$ cat src/rtl/alu_status_flags_if.sv
// alu_status_flags_if: flag-write, software-write and branch-evaluation signals of alu_status_flags
//   master: drives flag_we/flag_arith/ALU flags, sr_we/sr_wdata, br_req/br_cond; observes flag and branch outputs
//   slave : the flag register itself
interface alu_status_flags_if;
  logic       flag_we;
  logic       flag_arith;
  logic       zero_in;
  logic       positive_in;
  logic       carry_in;
  logic       overflow_in;
  logic       sr_we;
  logic [3:0] sr_wdata;
  logic       br_req;
  logic [2:0] br_cond;
  logic [3:0] flags;
  logic [3:0] flags_valid;
  logic       br_valid;
  logic       br_taken;
  logic       br_fault;
  modport master (
    output flag_we, flag_arith, zero_in, positive_in, carry_in, overflow_in,
    output sr_we, sr_wdata, br_req, br_cond,
    input  flags, flags_valid, br_valid, br_taken, br_fault
  );
  modport slave (
    input  flag_we, flag_arith, zero_in, positive_in, carry_in, overflow_in,
    input  sr_we, sr_wdata, br_req, br_cond,
    output flags, flags_valid, br_valid, br_taken, br_fault
  );
endinterface

$ cat src/rtl/alu_status_flags.sv
// alu_status_flags: status-flag register ({V,C,P,Z}) with per-flag valid bits and registered branch evaluator
//   clk, rst_n (async, active-low); bus: alu_status_flags_if.slave
module alu_status_flags (
  input logic clk,
  input logic rst_n,
  alu_status_flags_if.slave bus
);
  logic [3:0] flags_d, flags_q, valid_d, valid_q;
  logic [1:0] idx;
  logic [2:0] cm1;
  logic       fault, taken;
  logic       br_valid_q, br_taken_q, br_fault_q;
  // Non-arithmetic capture selects constants for C/V so X on carry_in/overflow_in never propagates.
  always_comb begin
    flags_d = bus.sr_we ? bus.sr_wdata :
              bus.flag_we ? (bus.flag_arith ? {bus.overflow_in, bus.carry_in, bus.positive_in, bus.zero_in}
                                            : {2'b00, bus.positive_in, bus.zero_in}) : flags_q;
    valid_d = bus.sr_we ? 4'b1111 :
              bus.flag_we ? (bus.flag_arith ? 4'b1111 : 4'b0011) : valid_q;
  end
  // Codes pair up per flag (1/2 Z, 3/4 P, 5/6 C, 7 V); even codes test the inverted flag.
  always_comb begin
    cm1   = bus.br_cond - 3'd1;
    idx   = cm1[2:1];
    fault = (bus.br_cond != 3'd0) && !valid_d[idx];
    taken = (bus.br_cond == 3'd0) || (!fault && (flags_d[idx] ^ ~bus.br_cond[0]));
  end
  always_ff @(posedge clk or negedge rst_n) begin
    if (!rst_n) begin
      flags_q    <= 4'b0000;
      valid_q    <= 4'b0000;
      br_valid_q <= 1'b0;
      br_taken_q <= 1'b0;
      br_fault_q <= 1'b0;
    end else begin
      flags_q    <= flags_d;
      valid_q    <= valid_d;
      br_valid_q <= bus.br_req;
      br_taken_q <= bus.br_req & taken;
      br_fault_q <= bus.br_req & fault;
    end
  end
  assign bus.flags       = flags_q;
  assign bus.flags_valid = valid_q;
  assign bus.br_valid    = br_valid_q;
  assign bus.br_taken    = br_taken_q;
  assign bus.br_fault    = br_fault_q;
endmodule

$ cat src/flat_wrapper.sv
// flat-port wrapper written by rule: the top's interface ports become plain ports
module alu_status_flags_flat 
  (clk, rst_n, bus_flag_we, bus_flag_arith, bus_zero_in, bus_positive_in, bus_carry_in, bus_overflow_in, bus_sr_we, bus_sr_wdata, bus_br_req, bus_br_cond, bus_flags, bus_flags_valid, bus_br_valid, bus_br_taken, bus_br_fault);
  alu_status_flags_if bus_i ();
  input logic clk;
  input logic rst_n;
  input wire logic [$bits(bus_i.flag_we)-1:0] bus_flag_we;
  input wire logic [$bits(bus_i.flag_arith)-1:0] bus_flag_arith;
  input wire logic [$bits(bus_i.zero_in)-1:0] bus_zero_in;
  input wire logic [$bits(bus_i.positive_in)-1:0] bus_positive_in;
  input wire logic [$bits(bus_i.carry_in)-1:0] bus_carry_in;
  input wire logic [$bits(bus_i.overflow_in)-1:0] bus_overflow_in;
  input wire logic [$bits(bus_i.sr_we)-1:0] bus_sr_we;
  input wire logic [$bits(bus_i.sr_wdata)-1:0] bus_sr_wdata;
  input wire logic [$bits(bus_i.br_req)-1:0] bus_br_req;
  input wire logic [$bits(bus_i.br_cond)-1:0] bus_br_cond;
  output wire logic [$bits(bus_i.flags)-1:0] bus_flags;
  output wire logic [$bits(bus_i.flags_valid)-1:0] bus_flags_valid;
  output wire logic [$bits(bus_i.br_valid)-1:0] bus_br_valid;
  output wire logic [$bits(bus_i.br_taken)-1:0] bus_br_taken;
  output wire logic [$bits(bus_i.br_fault)-1:0] bus_br_fault;
  assign bus_i.flag_we = bus_flag_we;
  assign bus_i.flag_arith = bus_flag_arith;
  assign bus_i.zero_in = bus_zero_in;
  assign bus_i.positive_in = bus_positive_in;
  assign bus_i.carry_in = bus_carry_in;
  assign bus_i.overflow_in = bus_overflow_in;
  assign bus_i.sr_we = bus_sr_we;
  assign bus_i.sr_wdata = bus_sr_wdata;
  assign bus_i.br_req = bus_br_req;
  assign bus_i.br_cond = bus_br_cond;
  assign bus_flags = bus_i.flags;
  assign bus_flags_valid = bus_i.flags_valid;
  assign bus_br_valid = bus_i.br_valid;
  assign bus_br_taken = bus_i.br_taken;
  assign bus_br_fault = bus_i.br_fault;
  alu_status_flags u_core (.clk(clk), .rst_n(rst_n), .bus(bus_i));
endmodule
$ cat config.mk
export PLATFORM = ihp-sg13g2
export DESIGN_NAME = alu_status_flags_flat
export DESIGN_NICKNAME = d
export VERILOG_FILES = /design/src/rtl/alu_status_flags_if.sv /design/src/rtl/alu_status_flags.sv /design/src/flat_wrapper.sv
export SDC_FILE = /design/constraint.sdc
export NUM_CORES = 1
export LEC_CHECK = 0
export ABC_AREA = 1
export ABC_CLOCK_PERIOD_IN_PS = 1050
export BUFFER_PORTS_ARGS = -buffer_cell sg13g2_buf_4
export CAP_MARGIN = 20
export CORE_AREA = 17 17 80 83
export CTS_BUF_LIST = sg13g2_buf_16
export DETAILED_ROUTE_END_ITERATION = 10
export DIE_AREA = 0 0 97 100
export SETUP_SLACK_MARGIN = 0.5
export SLEW_MARGIN = 10
export SYNTH_ARGS = -nofsm -noshare
export SYNTH_HDL_FRONTEND = slang
export SYNTH_SLANG_ARGS = --single-unit
$ cat constraint.sdc
create_clock -name clk -period 1.05 [get_ports clk]
set_clock_uncertainty 0.2 [all_clocks]
set_input_delay 0.0525 -clock clk [delete_from_list [all_inputs] [get_ports clk]]
set_output_delay 0.0525 -clock clk [all_outputs]
set_load 0.02 [all_outputs]
## After elaboration in Yosys (flattened, before gate mapping)

Cells that the tools add are included.

- Register bits after elaboration: 11
- Bits in latches: 0
- RAM bits: 0
- Memory bits (read-only): 0
- Input port bits: 17
- Output and inout port bits: 11
- Memories: 0

- Add/subtract/negate cells: 1
- Multiply operators: 0
- Div/mod/pow operators: 0
- $lt $le $gt $ge: 1
- Equal/unequal tests: 0
- Shifts and indexed selects: 0
- Muxes and demuxes: 10
- Bitwise operators: 4
- Reductions and logical operators: 7

Operators with widths:

| cell | number |
|---|---|
| $mux W4 | 6 |
| $bmux W1 S2 | 2 |
| $logic_not A3 Y1 | 1 |
| $lt A2 B3 Y1 const B | 1 |
| $reduce_bool A3 Y1 | 1 |
| $sub A3 B1 Y3 const B | 1 |
| $and A1 B1 Y1 | 2 |
| $logic_and A1 B1 Y1 | 2 |
| $logic_not A1 Y1 | 2 |
| $mux W1 | 2 |
| $logic_or A1 B1 Y1 | 1 |
| $not A1 Y1 | 1 |
| $xor A1 B1 Y1 | 1 |

## Logic depth before layout (Yosys ltp)

Gate-level depths: netlist of the first run.

- Word-level depth: 11
- Depth in mapped cells: 11
- Depth with buffers taken out: 11

## Worst setup path before layout of the first run

No wires, ideal clock.

- Kind: flip-flop to flip-flop
- From: reg u_core.valid_q[0] (netlist: u_core.bus.flags_valid[0])
- To: reg u_core.br_taken_q (netlist: u_core.bus.br_taken)
- Arrival time: 0.679 ns
- Slack: 0.048 ns
- Cell stages (with the launch flop): 7
- Period minus slack after synthesis: 1.002 ns
- Cells stage by stage: dfrbpq_1 -> nand2b_1 -> nand2_1 -> and2_1 -> a22oi_1 -> nand3_1 -> a21oi_1

- Longest elaborated chain between the ends: 10

RTL lines:

| item | RTL line | RTL |
|---|---|---|
| from (decl) | alu_status_flags.sv:8 | `logic [3:0] flags_d, flags_q, valid_d, valid_q;` |
| from (signal assigned) | alu_status_flags.sv:37 | `valid_q <= valid_d;` |
| $mux W4 | alu_status_flags.sv:19 | `bus.flag_we ? (bus.flag_arith ? 4'b1111 : 4'b0011) : valid_q;` |
| $mux W4 | alu_status_flags.sv:18 | `valid_d = bus.sr_we ? 4'b1111 :` |
| via u_core.valid_d[0] | alu_status_flags.sv:8 |  |
| $bmux W1 S2 | alu_status_flags.sv:25 | `fault = (bus.br_cond != 3'd0) && !valid_d[idx];` |
| $mux W1 (not written as such) | alu_status_flags.sv:25 |  |
| $logic_not A1 Y1 | alu_status_flags.sv:25 |  |
| $logic_and A1 B1 Y1 | alu_status_flags.sv:25 |  |
| $logic_not A1 Y1 | alu_status_flags.sv:26 | `taken = (bus.br_cond == 3'd0) \|\| (!fault && (flags_d[idx] ^ ~bus.br_cond[0]));` |
| $logic_and A1 B1 Y1 | alu_status_flags.sv:26 |  |
| $logic_or A1 B1 Y1 | alu_status_flags.sv:26 |  |
| $and A1 B1 Y1 | alu_status_flags.sv:39 | `br_taken_q <= bus.br_req & taken;` |
| to (signal assigned) | alu_status_flags.sv:39 |  |
| to (decl) | alu_status_flags.sv:12 | `logic br_valid_q, br_taken_q, br_fault_q;` |

The timed path passes the listed nets, and every way through them passes these cells. The select of a mux whose other input is x is not followed.

## Worst setup path in the final report of the first run

- From: reg u_core.flags_q[1] (netlist: u_core.bus.flags[1])
- To: reg u_core.br_taken_q (netlist: u_core.bus.br_taken)

- Longest elaborated chain between the ends: 8

RTL lines:

| item | RTL line | RTL |
|---|---|---|
| from (decl) | alu_status_flags.sv:8 |  |
| from (signal assigned) | alu_status_flags.sv:36 | `flags_q <= flags_d;` |
| $mux W4 | alu_status_flags.sv:16 | `bus.flag_we ? (bus.flag_arith ? {bus.overflow_in, bus.carry_in, bus.positive_in, bus.zero_in}` |
| $mux W4 | alu_status_flags.sv:15 | `flags_d = bus.sr_we ? bus.sr_wdata :` |
| $bmux W1 S2 | alu_status_flags.sv:26 |  |
| $mux W1 (not written as such) | alu_status_flags.sv:26 |  |
| $xor A1 B1 Y1 | alu_status_flags.sv:26 |  |
| $logic_and A1 B1 Y1 | alu_status_flags.sv:26 |  |
| $logic_or A1 B1 Y1 | alu_status_flags.sv:26 |  |
| $and A1 B1 Y1 | alu_status_flags.sv:39 |  |

Every way passes these cells. The select of a mux whose other input is x is not followed.

==> results of run 1 <==
## worst paths after layout
kind,start,end,depth (start not counted)
worst min-delay path,bus_br_req,u_core.bus.br_valid,1
worst max register to register,u_core.bus.flags[1],u_core.bus.br_taken,7
worst max-delay path,u_core.bus.flags[1],u_core.bus.br_taken,7
worst min register to register,u_core.bus.flags[2],u_core.bus.flags[2],2
min in group asynchronous,rst_n,u_core.bus.br_taken,1
max in group asynchronous,rst_n,u_core.bus.flags[2],2
## report_power, final
part | switching [mW] | total [mW] | internal [mW]
clock | 0.123 | 0.542 | 0.418
sequential | 0.0119 | 0.602 | 0.590
combinational | 0.0946 | 0.221 | 0.127
## layout make-up
| type | count | area, µm² |
|---|---|---|
| clock inverters | 1 | 5.443 |
| flip-flops and latches | 11 | 557.0 |
| inverters | 11 | 63.50 |
| fillers | 211 | 1822 |
| clock buffers | 3 | 136.1 |
| repair buffers | 42 | 725.8 |
| multi-input cells | 50 | 464.5 |
## kinds of logic (layout without fill, tap and decap cells)
group / Yosys count / after routing / share of synthesized area
AND/OR/NAND/NOR: 42 / 42 / 0.3298
AO/OA/AOI/OAI: 6 / 6 / 0.05493
XOR/XNOR: 2 / 2 / 0.02837
buffers and inverters: 11 / 57 / 0.06029
flip-flops: 11 / 11 / 0.5266
## cells in the final DEF, fill, tap and decap left out
cell type  count
and2_1         3
inv_1         10
xnor2_1        1
nand2_2        6
inv_2          2
nor2b_1        1
buf_16         6
buf_4         16
xor2_1         1
nor2_2         2
dfrbpq_2      10
buf_1          6
a21oi_2        1
nand2_1       16
a22oi_1        1
buf_2          6
nand3_1        8
nor3_2         1
nand2b_1       5
buf_8         11
a21oi_1        4
dfrbpq_1       1
## worst register-to-register path, stage delays in order (launching register included)
cell,delay (ps)
dfrbpq_2,180
nand2_2,40
nand3_1,90
nand3_1,60
nand3_1,110
nand3_1,60
nand3_1,90
a21oi_1,70
## registers in the layout (all words and copies together) (netlist names)
name / count
u_core.bus.br_fault: 1
u_core.bus.br_taken: 1
u_core.bus.flags_valid: 4
u_core.bus.br_valid: 1
u_core.bus.flags: 4
## cell usage after synthesis, drive strengths merged
cell	instances	area, µm²
nand3	8	72.58
a22oi	1	10.85
inv	11	61.69
a21oi	5	45.36
nand2b	5	45.36
nor3	1	9.072
nand2	22	159.7
dfrbpq	11	538.9
nor2	2	14.52
xor2	1	14.52
nor2b	1	9.072
and2	3	27.22
xnor2	1	14.52
## layer usage
layer / share of wire / GRT usage / up-vias
Metal1: - / - / 332
Metal2: 0.60 / 0.1129 / 253
Metal3: 0.39 / 0.05089 / 6
Metal4: 0.0064 / 0 / 0
Metal5: 0 / 0 / -
## repair_timing
item,CTS,global route
gates resized for setup,17,14
hold endpoints to repair,9,6
setup endpoints to repair,21,21
pin swaps,3,2
setup buffers,8,2
cloned,0,0
==> metrics.yaml, run 1 <==
die_y_um: 100
max_freq_ghz: 0.9740
h-tree-depth: 1
place.gp.congestion: 0.4707
place_ws_ps: -70.11
ir_drop_mv: 6.952
wl_metal3_um: 975
route.vias.total: 591
drc: 0
grt_pass1_vias: 623
io_pins: 28
clock_path_buffers: 2
crit_slowest_cell: "dfrbpq_2"
slew-limit-headroom: 0.9158
power_density_nw_per_um2: 698.8
worstPathMaxFanout: 2
grt_overflow: 0
syn_inst: 72
fin_tns_setup_ps: 0
min_period_ps: 1027
diodes: 0
cp_top_family: "simple AND/OR/NAND/NOR gates"
endpoint_kind: "register"
worst_path_most_repeated_cell: "nand3_1"
wirelength_um: 2496
tightest_slew_ps: 211.1
wl_metal4_um: 16
area_delta_synth_final_pct: 90.78
drive_gt1_frac: 0.5169
io_buffers: 27
hp-class: "in -> reg"
rsz0062_at_grt: "yes"
worst_slack_ps: 23.33
root_buffer: "buf_16"
ys.warnings.count: 1
wl_metal2_um: 1505
final_cells: 118
hold_viol: 7
fin_area_um2: 1952
firstDrtPassIters: 4
grt_usage: 0.03856
path_class: "reg -> reg"
drv_slew: 0
grt_pass1_wl_um: 4046
cp-start-kind: "register"
synth_seq_cells: 11
place_area_um2: 1493
dieArea_um2: 9700
cts.sinks: 11
placed_cells: 104
setup_viol: 0
worst-r2r-setup-slack_ps: 20
fin_crit_sh: 0.9778
cpPeakStageDelay_ps: 180
start_util: 0.2712
clkLatencyLatePin_ps: 120
ys_seq_area_frac: 0.5266
postLayoutCoreUtil: 0.5173
drv_fanout: 0
cts_buffers: 3
grt_max_degree: 9
fin_nets: 136
crit_required_ps: 850
antenna_found_initial: 0
power_mw: 1.364
whs_ps: -173.6
wl_per_cell_um: 21.15
dp_hpwl_um: 1961
cts_tree: "built"
violations: "negative hold slack"
viasPerCell: 5.008
core_area_um2: 3774
cap_violations: 0
die_w_um: 97
crit_buf_inv: 0
ys_types: 14
row_count: 16
syn-cell-area_um2: 1023
drt-initial-drc-count: 35
crit_chain: "nand2_2 -> nand3_1 -> nand3_1 -> nand3_1 -> nand3_1 -> nand3_1 -> a21oi_1"
p_leak_nw: 135.9
synth_nets: 89
arrival_ps: 820
status: "complete, but fails checks"
tap_cells: 0
postRouteAntennaNets: 0
synth.avg_cell_area_um2: 14.21
path_clk_slew_ps: 20
Note: power is estimated with default switching activity, not from simulation.
==> inputs of run 2 (changes only) <==
- ABC_CLOCK_PERIOD_IN_PS: 1050 -> 900
- clock period: 1.05 -> 0.9 ns (I/O delays scaled with it)
==> run 2 against run 1 <==
The run ends with negative hold slack, negative setup slack unresolved. Sequential power grew 17%. Critical path depth did not move. Register-to-register slack got worse by 130 ps. Combinational power increased by 35%. Routed wire length down 1.8%. Maximum frequency rose by 2.5%. Power rose by 20%. Non-clock buffer count rose by 15. Utilization grew 3.8 points. First-iteration DRC count fell by 26%. Worst setup slack worse by 130 ps. Flip-flop and latch count stayed put.
==> metrics.yaml, run 2 (synthesis results as in run 1) <==
pwr-share-seq: 0.430
crit_slowest_cell: "dfrbpq_2"
drc: 0
power_mw: 1.633
crit_required_ps: 700
start_util: 0.2712
crit_chain: "nand2_2 -> nand3_1 -> nand3_1 -> nand3_1 -> nand3_1 -> nand3_1 -> a21oi_1"
final_cells: 133
grt_overflow: 0
area_delta_synth_final_pct: 105.0
tap_cells: 0
drt-initial-drc-count: 26
dieArea_um2: 9700
drive_gt1_frac: 0.4887
p_leak_nw: 129.7
worst_slack_ps: -101.8
place.gp.congestion: 0.4737
swShare: 0.1666
intPower_mw: 1.361
hp-class: "in -> reg"
viasPerCell: 4.504
place_ws_ps: -181.3
max_freq_ghz: 0.9982
postLayoutCoreUtil: 0.5558
h-tree-depth: 1
placed_cells: 121
fin_tns_setup_ps: -187.2
min_period_ps: 1002
tightest_slew_ps: 180.8
combPwrFrac: 0.183
path_class: "reg -> reg"
cap_violations: 0
io_buffers: 27
arrival_ps: 800
cpPeakStageDelay_ps: 180
status: "complete, but fails checks"
core_area_um2: 3774
wl_per_cell_um: 18.42
violations: "negative hold slack, negative setup slack"
fin_area_um2: 2097
endpoint_kind: "register"
setup_viol: 3
grt_usage: 0.03722
whs_ps: -182.4
ir_drop_mv: 16.34
antenna_found_initial: 0
route.vias.total: 599
row_count: 16
cts_buffers: 3
grt_pass1_vias: 645
clkLatencyLatePin_ps: 120
die_w_um: 97
io_pins: 28
cp-start-kind: "register"
path_clk_slew_ps: 20
power_density_nw_per_um2: 778.6
firstDrtPassIters: 4
drv_fanout: 0
fin_nets: 151
pwr-share-clk: 0.387
fin_crit_sh: 1.113
fillers: 201
cts.sinks: 11
root_buffer: "buf_16"
switching_power_mw: 0.2720
wirelength_um: 2450
diodes: 0
hold_viol: 17
die_y_um: 100
final_common_cell: "buf_1"
most-common-layout-cells: "buf_1 (18), nand2_1 (16), buf_4 (14), buf_8 (14), dfrbpq_2 (11)"
cts_tree: "built"
grt_pass1_wl_um: 3873
drv_slew: 0
rsz0062_at_grt: "yes"
grt_max_degree: 9
clock_path_buffers: 2
place_area_um2: 1617
worst_path_most_repeated_cell: "nand3_1"
slew-limit-headroom: 0.9279
dp_hpwl_um: 1936
worstPathMaxFanout: 2
postRouteAntennaNets: 0
==> run 2: cell count changes in the layout (fill, tap and decap cells not counted), sizes merged <==
cell	previous run	this run
buf	45	60
==> run 2: area by class of cell <==
cell class / count / area [µm²] / area share
clock buffer: 3 / 136.1 / 0.06488
inverter: 11 / 65.32 / 0.03114
sequential: 11 / 558.8 / 0.2664
multi-input combinational: 50 / 459.0 / 0.2189
clock inverter: 1 / 5.443 / 0.002595
timing repair buffer: 57 / 872.7 / 0.4161
==> run 2: power by group through the flow <==
stage | registers (mW) | clock network (mW) | logic [mW]
final | 0.702 | 0.633 | 0.298
after global routing | 0.704 | 0.659 | 0.326
after CTS | 0.702 | 0.639 | 0.279
after detailed placement | 0.703 | 0 | 0.223
after global placement | 0.702 | 0 | 0.221
after floorplan | 0.722 | 0 | 0.0723
==> run 2: critical path: cells and delay by family, from the launching register on <==
family	cells	cell delay, ps
AND/OR/NAND/NOR	6	430
flip-flops	1	180
AO/OA/AOI/OAI	1	70
==> run 2: per-layer routing <==
metal | share of wire | routed length, µm | global-route usage | vias to the layer above
Metal1 | - | - | - | 358
Metal5 | 0 | 0 | 0 | -
Metal3 | 0.39 | 959 | 0.05013 | 0
Metal2 | 0.61 | 1491 | 0.1076 | 241
Metal4 | 0 | 0 | 0 | 0
==> run 2: repair_timing <==
action                     CTS  global route
setup endpoints to repair   29            21
gates resized for setup     25            12
pin swaps                    1             2
cloned                       0             0
setup buffers                3             5
hold endpoints to repair    16            17
==> run 2: worst paths after layout <==
path,from,endpoint,slack [ps],cells past startpoint
min in group asynchronous,rst_n,u_core.bus.br_fault,-110,1
max in group asynchronous,rst_n,u_core.bus.flags[1],520,2
worst max register to register,u_core.bus.flags[0],u_core.bus.br_taken,-100,7
worst max-delay path,u_core.bus.flags[0],u_core.bus.br_taken,-100,7
worst min register to register,u_core.bus.flags[2],u_core.bus.flags[2],100,2
worst min-delay path,bus_br_req,u_core.bus.br_valid,-180,1
==> inputs of run 3 (changes only) <==
- REMOVE_ABC_BUFFERS: default -> 1
==> run 3 against run 2 <==
The run still ends with negative hold slack, negative setup slack unresolved. Routed wire length rose by 2.5%. Critical path depth did not move. Final cell count rose by 3.8%. Clock power rose by 2%. Maximum frequency fell by 3.3%. Sequential share of layout area rose by 0.22 points. Non-clock buffer count rose by 5.
==> metrics.yaml, run 3 (synthesis results as in run 1) <==
min_period_ps: 1035
slew-limit-headroom: 0.9303
cp-start-kind: "register"
grt_usage: 0.03900
cts_tree: "built"
power_mw: 1.635
whs_ps: -182.9
drt-initial-drc-count: 23
row_count: 16
viasPerCell: 4.551
status: "complete, but fails checks"
hold_path_depth: 1
grt_max_degree: 9
tap_cells: 0
wl_per_cell_um: 18.20
swShare: 0.1740
rsz0062_at_grt: "yes"
io_buffers: 27
wl_metal2_um: 1531
place.gp.congestion: 0.4717
fin_area_um2: 2039
endpoint_kind: "register"
clkLatencyLatePin_ps: 120
h-tree-depth: 1
final_common_cell: "buf_1"
drv_slew: 0
io_pins: 28
ir_drop_mv: 5.293
grt_pass1_vias: 671
start_util: 0.2712
top_layer: "Metal4"
crit_required_ps: 700
path_class: "reg -> reg"
fin_tns_setup_ps: -303.3
wl_metal4_um: 39
fin_nets: 156
combPwrFrac: 0.183
max_freq_ghz: 0.9657
tightest_slew_ps: 174.7
drv_fanout: 0
arrival_ps: 830
final_cells: 138
antenna_found_initial: 0
power_density_nw_per_um2: 801.8
wirelength_um: 2512
die_y_um: 100
hold_viol: 19
clock_path_buffers: 2
firstDrtPassIters: 4
pwr-share-seq: 0.424
placed_cells: 121
fillers: 205
postRouteAntennaNets: 0
core_area_um2: 3774
grt_pass1_wl_um: 4053
grt_overflow: 0
most-common-layout-cells: "buf_1 (24), nand2_1 (20), buf_4 (14), buf_8 (14), inv_1 (10)"
area_delta_synth_final_pct: 99.29
hp-class: "in -> reg"
intPower_mw: 1.351
cts.sinks: 11
place_area_um2: 1593
dp_hpwl_um: 1974
p_leak_nw: 131.4
diodes: 0
route.vias.total: 628
pwr-share-clk: 0.393
cts_buffers: 3
setup_viol: 3
violations: "negative hold slack, negative setup slack"
dieArea_um2: 9700
worst_slack_ps: -135.5
drive_gt1_frac: 0.3913
worstPathMaxFanout: 2
wl_metal3_um: 942
cap_violations: 0
switching_power_mw: 0.2846
reg2regPathDepth: 7
fin_crit_sh: 1.151
die_w_um: 97
path_clk_slew_ps: 20
drc: 0
root_buffer: "buf_16"
place_ws_ps: -250.2
==> run 3: cell types whose count changed in the layout (fill, tap and decap cells not counted), moves of 2 or more <==
cell      change
buf_1         +6
dfrbpq_1      +6
dfrbpq_2      -6
nand2_1       +4
nand2_2       -4
buf_16        -2
==> run 3: area by class of cell <==
cell class              instances  area [µm²]  share of cell area
clock buffers                   3       136.1             0.06673
clock inverters                 1       5.443            0.002669
inverters                      11       63.50             0.03114
flip-flops and latches         11       547.9              0.2687
multi-input cells              50       451.8              0.2215
repair buffers                 62       834.6              0.4093
==> run 3: repair_timing <==
item / 4_1_cts / 5_1_grt
gates resized for setup: 27 / 9
hold endpoints to repair: 17 / 17
endpoints found under the setup margin: 29 / 21
setup buffers: 11 / 2
pin swaps: 5 / 2
==> run 3: path summary, 6_finish.rpt <==
path / from / end / slack, ps
max in group asynchronous: rst_n / u_core.bus.flags[1] / 520
max reg2reg: u_core.bus.flags[1] / u_core.bus.br_taken / -140
min in group asynchronous: rst_n / u_core.bus.br_valid / -110
max: u_core.bus.flags[1] / u_core.bus.br_taken / -140
min: bus_br_req / u_core.bus.br_valid / -180
min reg2reg: u_core.bus.flags_valid[1] / u_core.bus.flags_valid[1] / 110
==> run 3: power groups by stage <==
stage | logic, mW | registers (mW) | clock network, mW
final | 0.299 | 0.694 | 0.643
after global routing | 0.324 | 0.696 | 0.671
after CTS | 0.289 | 0.691 | 0.647
after detailed placement | 0.225 | 0.690 | 0
after global placement | 0.221 | 0.689 | 0
after floorplan | 0.0693 | 0.708 | 0
==> run 3: per-layer routing <==
| metal | GRT usage | vias up |
|---|---|---|
| Metal5 | 0 | - |
| Metal4 | 0 | 0 |
| Metal3 | 0.05051 | 4 |
| Metal2 | 0.1156 | 261 |
| Metal1 | - | 363 |
==> run 3: critical path: stages, from the launching register on <==
cell	delay (ps)
dfrbpq_1	170
nand2_1	40
nand3_1	100
nand3_1	60
nand3_1	100
nand3_1	70
nand3_1	100
a21oi_2	70
==> run 3: metrics by stage <==
| step | utilization | hold WS [ps] |
|---|---|---|
| final | 0.5404 | -182.9 |
| after global routing | 0.5404 | -183.8 |
| after CTS | 0.5264 | -186.5 |
| after detailed placement | 0.4221 | -59.96 |
| after global placement | 0.4221 | -59.32 |
| after floorplan | - | -122.8 |
